**src/rtl/current_sense_sequencer.sv**
```systemverilog
// current_sense_sequencer: periodic read of a current sensor through an SPI master,
// with frame validation, 13-bit signed current output and sticky error reporting.
// Ports:
//   CLK, reset (async, active high)  enable, err_clr        : control
//   wren_o / wr_ack_i                                        : SPI write handshake
//   do_valid_i, do_i[15:0]                                   : SPI received word
//   current[12:0] signed, current_valid, overcurrent         : sample outputs
//   status_err, timeout_err, err_count[7:0], busy            : status outputs
module current_sense_sequencer #(
   parameter int unsigned PERIOD  = 64000,
   parameter int unsigned TIMEOUT = 256
) (
   input  logic               CLK,
   input  logic               reset,
   input  logic               enable,
   input  logic               err_clr,
   output logic               wren_o,
   input  logic               wr_ack_i,
   input  logic               do_valid_i,
   input  logic [15:0]        do_i,
   output logic signed [12:0] current,
   output logic               current_valid,
   output logic               overcurrent,
   output logic               status_err,
   output logic               timeout_err,
   output logic [7:0]         err_count,
   output logic               busy
);

   localparam int unsigned PW = (PERIOD > 2) ? $clog2(PERIOD) : 1;
   localparam int unsigned TW = (TIMEOUT > 2) ? $clog2(TIMEOUT) : 1;
   localparam logic [PW-1:0] P_LOAD = PW'(PERIOD - 1);
   localparam logic [TW-1:0] T_LAST = TW'(TIMEOUT - 1);

   typedef enum logic [1:0] {
      IDLE,
      REQ,
      WAIT,
      CHECK
   } state_t;

   state_t        state;
   state_t        state_nx;
   logic [PW-1:0] pcnt;
   logic [TW-1:0] tcnt;
   logic [15:0]   word;
   logic          expire;
   logic          tmo;
   logic          frame_ok;
   logic          frame_bad;
   logic          err_ev;

   // tcnt counts cycles already spent in REQ/WAIT; the last allowed
   // cycle is the one where it reaches TIMEOUT-1.
   assign expire    = (tcnt == T_LAST);
   assign frame_ok  = ~word[15] & ~(^word);
   assign frame_bad = (state == CHECK) & ~frame_ok;
   assign err_ev    = tmo | frame_bad;

   assign wren_o = (state == REQ);
   assign busy   = (state != IDLE);

   always_comb begin
      state_nx = state;
      tmo      = 1'b0;
      unique case (state)
         IDLE: begin
            if (enable && (pcnt == '0))
               state_nx = REQ;
         end
         REQ: begin
            // The event is tested first so it wins over expiry.
            if (wr_ack_i) begin
               state_nx = WAIT;
            end else if (expire) begin
               state_nx = IDLE;
               tmo      = 1'b1;
            end
         end
         WAIT: begin
            if (do_valid_i) begin
               state_nx = CHECK;
            end else if (expire) begin
               state_nx = IDLE;
               tmo      = 1'b1;
            end
         end
         CHECK: begin
            state_nx = IDLE;
         end
         default: begin
            state_nx = IDLE;
         end
      endcase
   end

   always_ff @(posedge CLK or posedge reset) begin
      if (reset)
         state <= IDLE;
      else
         state <= state_nx;
   end

   // Period counter restarts at each request start so starts are
   // spaced PERIOD cycles apart; it parks at 0 once expired.
   always_ff @(posedge CLK or posedge reset) begin
      if (reset) begin
         pcnt <= '0;
         tcnt <= '0;
      end else begin
         if ((state == IDLE) && (state_nx == REQ))
            pcnt <= P_LOAD;
         else if (pcnt != '0)
            pcnt <= pcnt - PW'(1);

         if (state_nx != state)
            tcnt <= '0;
         else if ((state == REQ) || (state == WAIT))
            tcnt <= tcnt + TW'(1);
      end
   end

   always_ff @(posedge CLK or posedge reset) begin
      if (reset)
         word <= '0;
      else if ((state == WAIT) && do_valid_i)
         word <= do_i;
   end

   // Raw 0..8191 maps onto -4096..+4095 by subtracting the midpoint.
   always_ff @(posedge CLK or posedge reset) begin
      if (reset) begin
         current       <= '0;
         overcurrent   <= 1'b0;
         current_valid <= 1'b0;
      end else begin
         current_valid <= 1'b0;
         if ((state == CHECK) && frame_ok) begin
            current       <= $signed(word[12:0] - 13'd4096);
            overcurrent   <= word[13];
            current_valid <= 1'b1;
         end
      end
   end

   always_ff @(posedge CLK or posedge reset) begin
      if (reset) begin
         err_count   <= '0;
         status_err  <= 1'b0;
         timeout_err <= 1'b0;
      end else if (err_clr) begin
         err_count   <= '0;
         status_err  <= 1'b0;
         timeout_err <= 1'b0;
      end else begin
         if (tmo)
            timeout_err <= 1'b1;
         if (frame_bad)
            status_err <= 1'b1;
         if (err_ev && (err_count != 8'hFF))
            err_count <= err_count + 8'd1;
      end
   end

endmodule

```
**config.mk**
```make
export PLATFORM = ihp-sg13g2
export DESIGN_NAME = current_sense_sequencer
export DESIGN_NICKNAME = d
export VERILOG_FILES = /design/src/rtl/current_sense_sequencer.sv
export SDC_FILE = /design/constraint.sdc
export NUM_CORES = 1
export LEC_CHECK = 0
export ABC_AREA = 0
export BUFFER_PORTS_ARGS = -buffer_cell sg13g2_buf_1
export CAP_MARGIN = 20
export CELL_PAD_IN_SITES_DETAIL_PLACEMENT = 0
export CELL_PAD_IN_SITES_GLOBAL_PLACEMENT = 1
export CORE_MARGIN = 22
export CORE_UTILIZATION = 35
export DETAILED_ROUTE_END_ITERATION = 6
export PLACE_DENSITY_LB_ADDON = 0.1
export SLEW_MARGIN = 20
export SYNTH_ARGS = -nofsm -noshare
export SYNTH_HDL_FRONTEND = slang
export SYNTH_SLANG_ARGS = --single-unit
export TNS_END_PERCENT = 20
```
**constraint.sdc**
```tcl
create_clock -name CLK -period 2.6 [get_ports CLK]
set_input_delay 0.13 -clock CLK [delete_from_list [all_inputs] [get_ports CLK]]
set_output_delay 0.13 -clock CLK [all_outputs]
set_load 0.03 [all_outputs]
```
==> results of run 1 <==
metal layers:
metal | up-vias | wire, um | GRT usage (%)
Metal3 | 4 | 4390 | 8.10
Metal2 | 900 | 4700 | 10.5
Metal4 | 0 | 11 | 0
Metal5 | - | 0 | 0
Metal1 | 1127 | - | -
final cells by class:
type                            count  area [sq um]
Clock buffer                       17           392
Clock inverter                     13          70.8
Fill cell                         944          9040
Inverter                            7          38.1
Multi-Input combinational cell    175          2090
Sequential cell                    67          3280
Timing Repair Buffer               79           711
per-stage QoR:
| step | cells | setup slack [ns] |
|---|---|---|
| detailed placement | 313 | 0.899 |
| floorplan | 255 | 1.09 |
| finish | 358 | 0.920 |
| CTS | 357 | 0.893 |
| global placement | 313 | 0.936 |
| global route | 358 | 0.785 |
worst max path at each step:
stage                     slack (ns)  depth (start not counted)          end  startpoint
after global routing            0.78                          7   current[7]     word[5]
after global placement          0.94                          7   current[7]     word[5]
after floorplan                 1.09                          1   current[0]       reset
after CTS                       0.89                          7   current[7]     word[5]
final                           0.92                          7  overcurrent     word[5]
after detailed placement        0.90                          7  overcurrent    word[10]
worst register-to-register path, delay by kind of cell, from the launching register on:
kind | cells | stage delay, ns
flops | 1 | 0.20
buf+inv | 1 | 0.25
simple gates | 1 | 0.34
xor+xnor | 4 | 0.55
mux | 1 | 0.23
synth_stat cells, drive strengths merged (5+ instances only):
master | instances | area [sq um]
dfrbpq | 67 | 3280
mux2 | 35 | 646
nor2 | 28 | 207
xnor2 | 17 | 247
xor2 | 12 | 174
nand2 | 10 | 72.6
nor2b | 10 | 94.3
nor3 | 10 | 90.7
a21oi | 9 | 87.1
inv | 7 | 38.1
o21ai | 7 | 63.5
and2 | 6 | 54.4
buf | 6 | 99.8
nand3 | 5 | 45.4
cells in the final DEF (no fill, tap or decap), drive strengths merged, types with 5 or more instances in the layout:
cell         netlist  layout
xnor2             17      17
nor3              10      10
nor2              28      28
dfrbpq            67      67
xor2              12      12
and2               6       6
dlygate4sd3        0      15
o21ai              7       7
buf                6      81
mux2              35      35
nand2             10      10
nor2b             10      10
nand3              5       5
inv                7      20
a21oi              9       9
kinds of logic after synthesis:
| kind of cell | after synthesis | share of synthesized area [%] |
|---|---|---|
| compound gates | 20 | 3.59 |
| xor+xnor | 29 | 7.64 |
| buf+inv | 13 | 2.50 |
| flops | 67 | 59.5 |
| mux | 35 | 11.7 |
| simple gates | 91 | 15.0 |
sequential cells by signal (all words and copies together) (netlist names):
signal	cells
current	13
current_valid	1
err_count	8
overcurrent	1
pcnt	16
state	2
status_err	1
tcnt	8
timeout_err	1
word	16
power breakdown:
part           internal (W)  switching, W  total (W)
clock              0.000478      0.000297   0.000776
sequential          0.00137    0.00000328    0.00137
combinational     0.0000235     0.0000235  0.0000471
total               0.00187      0.000324    0.00220
timing repair:
item | CTS | global route
hold buffers | 14 | 1
endpoints found under the hold margin | 14 | 1
setup buffers | 0 | 0
endpoints found under the setup margin | 0 | 0
==> metrics, run 1 <==
first-pass GRT wire length approximately 14,000 um; post-route DRC violation count 0; final WL 9100 um; WHS Endpoint word[15]; Antenna Nets Post-Route 0; Reg2Reg Launch Point word[5]; CP most frequent cell xnor2_1; Main synth FF type dfrbpq_1; vias in the first global route 2,261; pins over their fanout limit 1; drt pass-1 iters 4; Fin Hold WS 0.0133 ns; total negative slack 0 ns; WP data required ~2.8 ns; die footprint 0.0287 sq mm; GRT Total Usage under 10%; fin nets about 370; Worst Setup Start Kind flip-flop; DP Area between 0.005 and 0.006 sq mm; Final Cycle Share between 60% and 70%; worst-skew pair later-pin latency approximately 0.33 ns; Setup CP Type reg2reg; min Tclk post-route approximately 1.7 ns; worst path arrival time between 1.5 and 2 ns; Layout area overhead 19.5%; Post-Syn Nets ~280; clk_skew approximately 0.0047 ns; Final Cell Area approximately 0.0066 sq mm; Peak VDD IR roughly 6.7 mV; Min-Delay Path Class in2reg; Cells after Synth 255; chip height between 150 and 200 um; post_cts resized 0; hold path depth 2; Num CTS Buffers 17; CP bufs+invs 1; Final Hold Vio Count 0; Ys Warns 1; Row Count 33; drt wl/cell 25.4 um; fmax roughly 600 MHz; Seq/Total Area, Yosys 59.5%; Max Cap Viol 0; RSZ-0062 raised after global routing false; Leak approximately 600 nW; initial antenna violation count 0; failing checks fanout limit; core area 0.0156 sq mm; Clock Path Buffers 2; Reg2Reg Setup Slack 0.92 ns; Distinct cells, synth 32; die width 169 um; CTS root buffer buf_4; Final Core Density 42.1%; Well Taps 0; Post-Syn Area 0.00551 sq mm; total power 0.00220 W; layout cell share with drive strength beyond 1 slightly below 8%; via count a little over 2,000; I/O pin count between 40 and 50; Tightest Pin Transition ~0.29 ns; ant diodes 0; Pwr Density roughly 330 mW/mm^2; crit-path leading delay family XOR/XNOR gates; status finished with violations; htree depth 4; Crit-path slowest cell and4_1; R2R depth 7; CTS tree done; Worst-path clk slew roughly 0.030 ns; critical hold path startpoint do_i[15]; clk sinks 67; Slew HR about 89%; total gr overflow 0; slowest cell delay on critical path roughly 0.34 ns; Buffers on Ports 48; setup violators final 0; largest net degree at the start of global routing 17; post-synthesis register bit count 67; Initial DRC Count 57; routability-driven placement congestion ratio 0.483; DR vias/cell approximately 5.7; CP Capture Type flip-flop; CP Max Fanout 8; Starting Density a little over a third; detailed placement HPWL around 6900 um; max-slew violation count 0; R2R Path End overcurrent; worst path cell trace xor2_1, xnor2_1, xnor2_1, xnor2_1, and4_1, buf_1, mux2_2; syn avg cell area 21.6 sq um
No activity file was read; power rests on OpenSTA's default activity.
==> run 2, diff against run 1 <==
- ABC_AREA: 0 -> 1
- clock period: 2.6 -> 1.7 ns (I/O delays scaled with it)
==> run 2 against run 1 <==
Compared with the run above:
- the flow still finishes with violations (fanout limit)
- global-route usage rose by 0.26 points
- sequential share of layout area fell by 2.5 points
- combinational power rose to 38 times the previous value
- highest routed layer unchanged
==> metrics, run 2 <==
most frequent cells in the layout 71 x buf_1, 67 x dfrbpq_1, 57 x nand2_1; R2R Path End err_count[1]; worst-skew pair later-pin latency roughly 0.33 ns; Peak VDD IR around 13 mV; Crit. Startpoint err_count[0]; core area 0.0159 sq mm; total power 0.00589 W; detailed placement HPWL a little over 7000 um; Post-Syn Area between 0.005 and 0.006 sq mm; Final Hold Vio Count 0; Worst setup endpoint err_count[1]; internal power ~0.0043 W; fill count between 900 and 1,000; Placed Cells incl. Taps 380; pins over their fanout limit 1; Well Taps 0; Row Count 33; vias in the first global route 2,601; htree depth 4; switching share of power a little over a quarter; Main synth FF type dfrbpq_1; CTS root buffer buf_4; status finished with violations; Post-Syn Nets around 340; drt wl/cell ~22 um; total negative slack 0 ns; CP bufs+invs 4; CP Capture Type flip-flop; CP Max Fanout 8; Layout area overhead 21.0%; Worst Setup Start Kind flip-flop; Tightest Pin Transition ~0.25 ns; first-pass GRT wire length around 16,000 um; die width around 170 um; sequential share of power around 50%; Final Cycle Share 83.2%; Ys Warns 1; Reg2Reg Setup Slack between 0.2 and 0.3 ns; initial antenna violation count 0; Min-Delay Path Class in2reg; Num CTS Buffers 17; Leak ~600 nW; max-slew violation count 0; Pwr Density 850 mW/mm^2; Comb power frac 30.1%; syn avg cell area ~18 sq um; Clock Path Buffers 2; Yosys top cell by area dfrbpq_1; Setup CP Type reg2reg; chip height 172 um; WP data required between 1.5 and 2 ns; via count 2,284; Worst-path clk slew approximately 0.03 ns; switching pwr about 0.0016 W; ant diodes 0; most common cell after layout, fill and taps aside buf_1; Crit-path slowest cell dfrbpq_1; I/O pin count 49; worst path arrival time between 1.5 and 2 ns; layout cell share with drive strength beyond 1 under 10%; Buffers on Ports 48; crit-path leading delay family simple AND/OR/NAND/NOR gates; Slew HR ~90%; Seq/Total Area, Yosys between 50% and 60%; post-synthesis register bit count 67; GRT Total Usage under 10%; synth top area cells dfrbpq_1 57%, nand2_1 7.2%, mux2_1 6.7%, xnor2_1 4.8%, nor2_1 3.9%; die footprint 0.0296 sq mm; CP most frequent cell nand2_1; top-count cell post-synth dfrbpq_1; worst path cell trace nand2_1, inv_1, nand2_1, inv_1, nand2_1, inv_1, nand2_1, inv_1, nand2_1, nor2b_1, nand2b_2, nand2_2, nand2_1, nand2_1; Starting Density 36.0%; clk sinks 67; fmax between 700 and 800 MHz; post-route DRC violation count 0; drt pass-1 iters 4; Initial DRC Count 67; largest net degree at the start of global routing 17; Max Cap Viol 0; clk_skew about 0.004 ns; DR vias/cell about 5.3; Reg2Reg Launch Point err_count[0]; total gr overflow 0; Clk pwr share approximately a fifth; fin nets approximately 440; top cell type's share of synthesized area between 50% and 60%; CTS tree done; RSZ-0062 raised after global routing false; Non-Filler Instances 428; R2R depth 14; routability-driven placement congestion ratio between 0.4 and 0.5; Distinct cells, synth 27; min Tclk post-route 1.41 ns; biggest regs pcnt (16), word (16), current (13); most common library cells after synthesis 67 x dfrbpq_1, 57 x nand2_1, 31 x nor2_1; slowest cell delay on critical path ~0.22 ns; failing checks fanout limit; hold path depth 4; Antenna Nets Post-Route 0; critical path depth 14; setup violators final 0; final WL around 9600 um; Cells after Synth 314
==> run 2: worst min path at each step <==
stage | startpoint | to | slack [ns]
2_1_floorplan | do_i[15] | word[15] | 0.18
3_3_place_gp | err_clr | timeout_err | 0.25
3_5_place_dp | err_clr | timeout_err | 0.25
4_1_cts | enable | pcnt[15] | 0.04
5_1_grt | enable | pcnt[15] | 0.04
6_report | enable | pcnt[15] | 0.04
==> run 2: layer usage <==
metal	vias up	global-route usage (%)	routed length [um]
Metal5	-	0	0
Metal4	0	0	2
Metal2	1000	11.5	5050
Metal1	1282	-	-
Metal3	2	8.20	4570
==> run 2: logic make-up after synthesis <==
| family | after synthesis | share of synthesized area [%] |
|---|---|---|
| compound gates | 24 | 3.90 |
| xor+xnor | 26 | 6.59 |
| flops | 67 | 57.3 |
| simple gates | 134 | 18.9 |
| buf+inv | 35 | 4.15 |
| mux | 28 | 9.09 |
==> run 2: stage by stage <==
step	hold slack [ns]	instance area [sq um]	worst slack [ns]	util, %
after floorplan	0.184	5730	0.236	-
after global placement	0.251	6170	0.292	38.7
after detailed placement	0.254	6170	0.291	38.7
after CTS	0.0421	6930	0.276	43.5
after global routing	0.0394	6930	0.117	43.5
final	0.0434	6930	0.286	43.5
==> run 2: power groups by stage <==
stage	sequential [W]	clock, W	combinational, W
2_1_floorplan	0.00308	0	0.00126
3_3_place_gp	0.00295	0	0.00177
3_5_place_dp	0.00295	0	0.00178
4_1_cts	0.00293	0.00123	0.00181
5_1_grt	0.00296	0.00130	0.00197
6_report	0.00292	0.00120	0.00177
==> run 2: cell type report <==
class                   count  area [sq um]  area share (%)
repair buffers             89           809            11.7
multi-input cells         212          2210            31.8
clock inverters            13          70.8            1.02
inverters                  30           167            2.41
flip-flops and latches     67          3280            47.4
clock buffers              17           392            5.66
==> run 2: timing repair <==
| item | 4_1_cts | 5_1_grt |
|---|---|---|
| resized for setup | 0 | 0 |
| endpoints found under the hold margin | 19 | 0 |
| hold buffers | 18 | 0 |
| setup buffers | 0 | 0 |
==> run 2: tightest hold or removal path, stage by stage <==
cell and delay (ns):
buf_1 0.05, nor2b_1 0.09, nand3_1 0.07, o21ai_1 0.04
==> run 3, diff against run 2 <==
- clock period: 1.7 -> 1.2 ns (I/O delays scaled with it)
==> run 3 against run 2 <==
Compared with the run above:
- the flow finishes with violations (fanout limit, setup timing)
- sequential cell count unchanged
- via count rose by 7.6%
- utilization is 3.9 points higher
- worst hold slack lost 0.037 ns
- fmax up 8.7%
- sequential power grew 39%
- count of clock-buffer cells in the layout is the same
- cell count up 14%
- largest power group unchanged
- highest routed layer unchanged
==> metrics, run 3 (synthesis gave the netlist of run 2 again) <==
Peak VDD IR between 30 and 40 mV; pins over their fanout limit 1; Well Taps 0; layout cell share with drive strength beyond 1 14.9%; Starting Density approximately 36%; Antenna Nets Post-Route 0; Initial DRC Count 93; min Tclk post-route around 1.3 ns; chip height between 150 and 200 um; biggest regs pcnt (16), word (16), current (13); sequential share of power a little under half; Final WS setup -0.101 ns; final WL a little over 10,000 um; via count 2,457; switching pwr around 0.0024 W; status finished with violations; fin nets 501; DP Area between 0.006 and 0.007 sq mm; drt pass-1 iters 4; routability-driven placement congestion ratio 0.496; CP Max Fanout 7; Row Count 33; R2R Path End current[3]; CP most frequent cell nand2_2; GRT Total Usage 4.97%; detailed placement HPWL around 7600 um; Final Cell Area 0.00756 sq mm; Comb power frac about a third; hold path depth 4; Clk pwr share between 10% and 20%; most common cell after layout, fill and taps aside buf_1; clk sinks between 60 and 70; slowest cell delay on critical path around 0.18 ns; die width about 170 um; initial antenna violation count 0; RSZ-0062 raised after global routing true; Max Cap Viol 0; Num CTS Buffers 17; worst path arrival time 1.51 ns; Setup CP Type reg2reg; die footprint roughly 0.030 sq mm; largest net degree at the start of global routing 17; Min-Delay Path Class in2reg; CTS tree done; Worst-path clk slew about 0.03 ns; switching share of power a little over a quarter; first-pass GRT wire length 16,200 um; Tightest Pin Transition ~0.22 ns; Worst Setup Start Kind flip-flop; WP data required ~1.4 ns; Pwr Density 1170 mW/mm^2; Crit-path slowest cell dfrbpq_1; post-route DRC violation count 0; Slew HR about nine tenths; CTS root buffer buf_4; internal power 0.00641 W; I/O pin count slightly below 50; Leak around 560 nW; total power about 0.009 W; Fin Hold WS a little over 0.006 ns; core area approximately 0.016 sq mm; Clock Path Buffers 2; most frequent cells in the layout 116 x buf_1, 65 x dfrbpq_1, 45 x nand2_1; max-slew violation count 0; setup violators final 31; htree depth 4; vias in the first global route ~2,700; R2R depth 10; total negative slack -2.12 ns; Layout area overhead 31.9%; critical hold path startpoint enable; clk_skew approximately 0.0024 ns; worst path cell trace xnor2_1, buf_1, xor2_1, nand2_1, nand2_2, nand2_2, nand3_1, nor2_2, buf_4, mux2_2; Final Core Density 47.4%; fill count around 970; Reg2Reg Setup Slack -0.10 ns; drt wl/cell approximately 21 um; ant diodes 0; CP Capture Type flip-flop; Final Hold Vio Count 0; failing checks fanout limit, setup timing; Reg2Reg Launch Point word[5]; DR vias/cell roughly 5.0; WHS Endpoint pcnt[15]; fmax 769 MHz; total gr overflow 0; worst-skew pair later-pin latency 0.33 ns; Buffers on Ports 48; Final Cycle Share 108%
## run 3: changes by cell type in the layout (fill, tap and decap cells not counted)
cell	before	now
buf_1	71	116
buf_2	0	10
buf_4	1	3
buf_8	16	21
dfrbpq_1	67	65
dfrbpq_2	0	2
inv_1	41	36
inv_2	2	7
nand2_1	57	45
nand2_2	4	16
nor2_1	31	30
nor2_2	3	4
nor2b_1	8	7
nor2b_2	1	2
## run 3: how the worst max path moves through the flow
stage                       startpoint            to  depth (start not counted)
final                          word[5]    current[3]                         10
after global routing          word[10]  err_count[1]                         11
after detailed placement      word[10]  err_count[5]                         10
after global placement        word[11]  err_count[4]                         10
after floorplan           err_count[0]  err_count[0]                         14
after CTS                      word[9]    current[3]                          8
## run 3: routing by layer
layer	vias up	GRT usage, %	routed length (um)
Metal1	1413	-	-
Metal2	1030	12.4	5540
Metal3	14	8.01	4470
Metal4	0	0	62
Metal5	-	0	0
## run 3: through the flow
step | std cells | setup WS [ns]
2_1_floorplan | 314 | -0.0864
5_1_grt | 490 | -0.241
4_1_cts | 486 | -0.106
3_3_place_gp | 432 | -0.136
6_report | 490 | -0.101
3_5_place_dp | 432 | -0.151
## run 3: final cells by class
type                    count  area (sq um)  share of cell area, %
inverters                  30           176                   2.33
flip-flops and latches     67          3290                   43.5
clock inverters            13          70.8                  0.937
repair buffers            151          1370                   18.2
multi-input cells         212          2260                   29.9
clock buffers              17           392                   5.19
## run 3: worst max-delay path: cells and delay by family (launching register included)
kind | cells | cell delay, ns
and+or+nand+nor | 5 | 0.37
buffers and inverters | 2 | 0.23
xor gates and xnor gates | 2 | 0.21
DFF | 1 | 0.18
muxes | 1 | 0.18
## run 3: timing repair
action / 4_1_cts / 5_1_grt
hold buffers: 18 / 0
cloned: 0 / 0
pin swaps: 11 / 9
resized for setup: 12 / 14
hold endpoints to repair: 19 / 0
setup buffers: 6 / 5
setup endpoints to repair: 46 / 47
## run 3: power by group through the flow
stage,Sequential (W),Clock (W),Combinational (W)
6_report,0.00406,0.00168,0.00308
5_1_grt,0.00410,0.00183,0.00346
4_1_cts,0.00407,0.00174,0.00310
3_5_place_dp,0.00409,0,0.00285
3_3_place_gp,0.00409,0,0.00283
2_1_floorplan,0.00435,0,0.00179
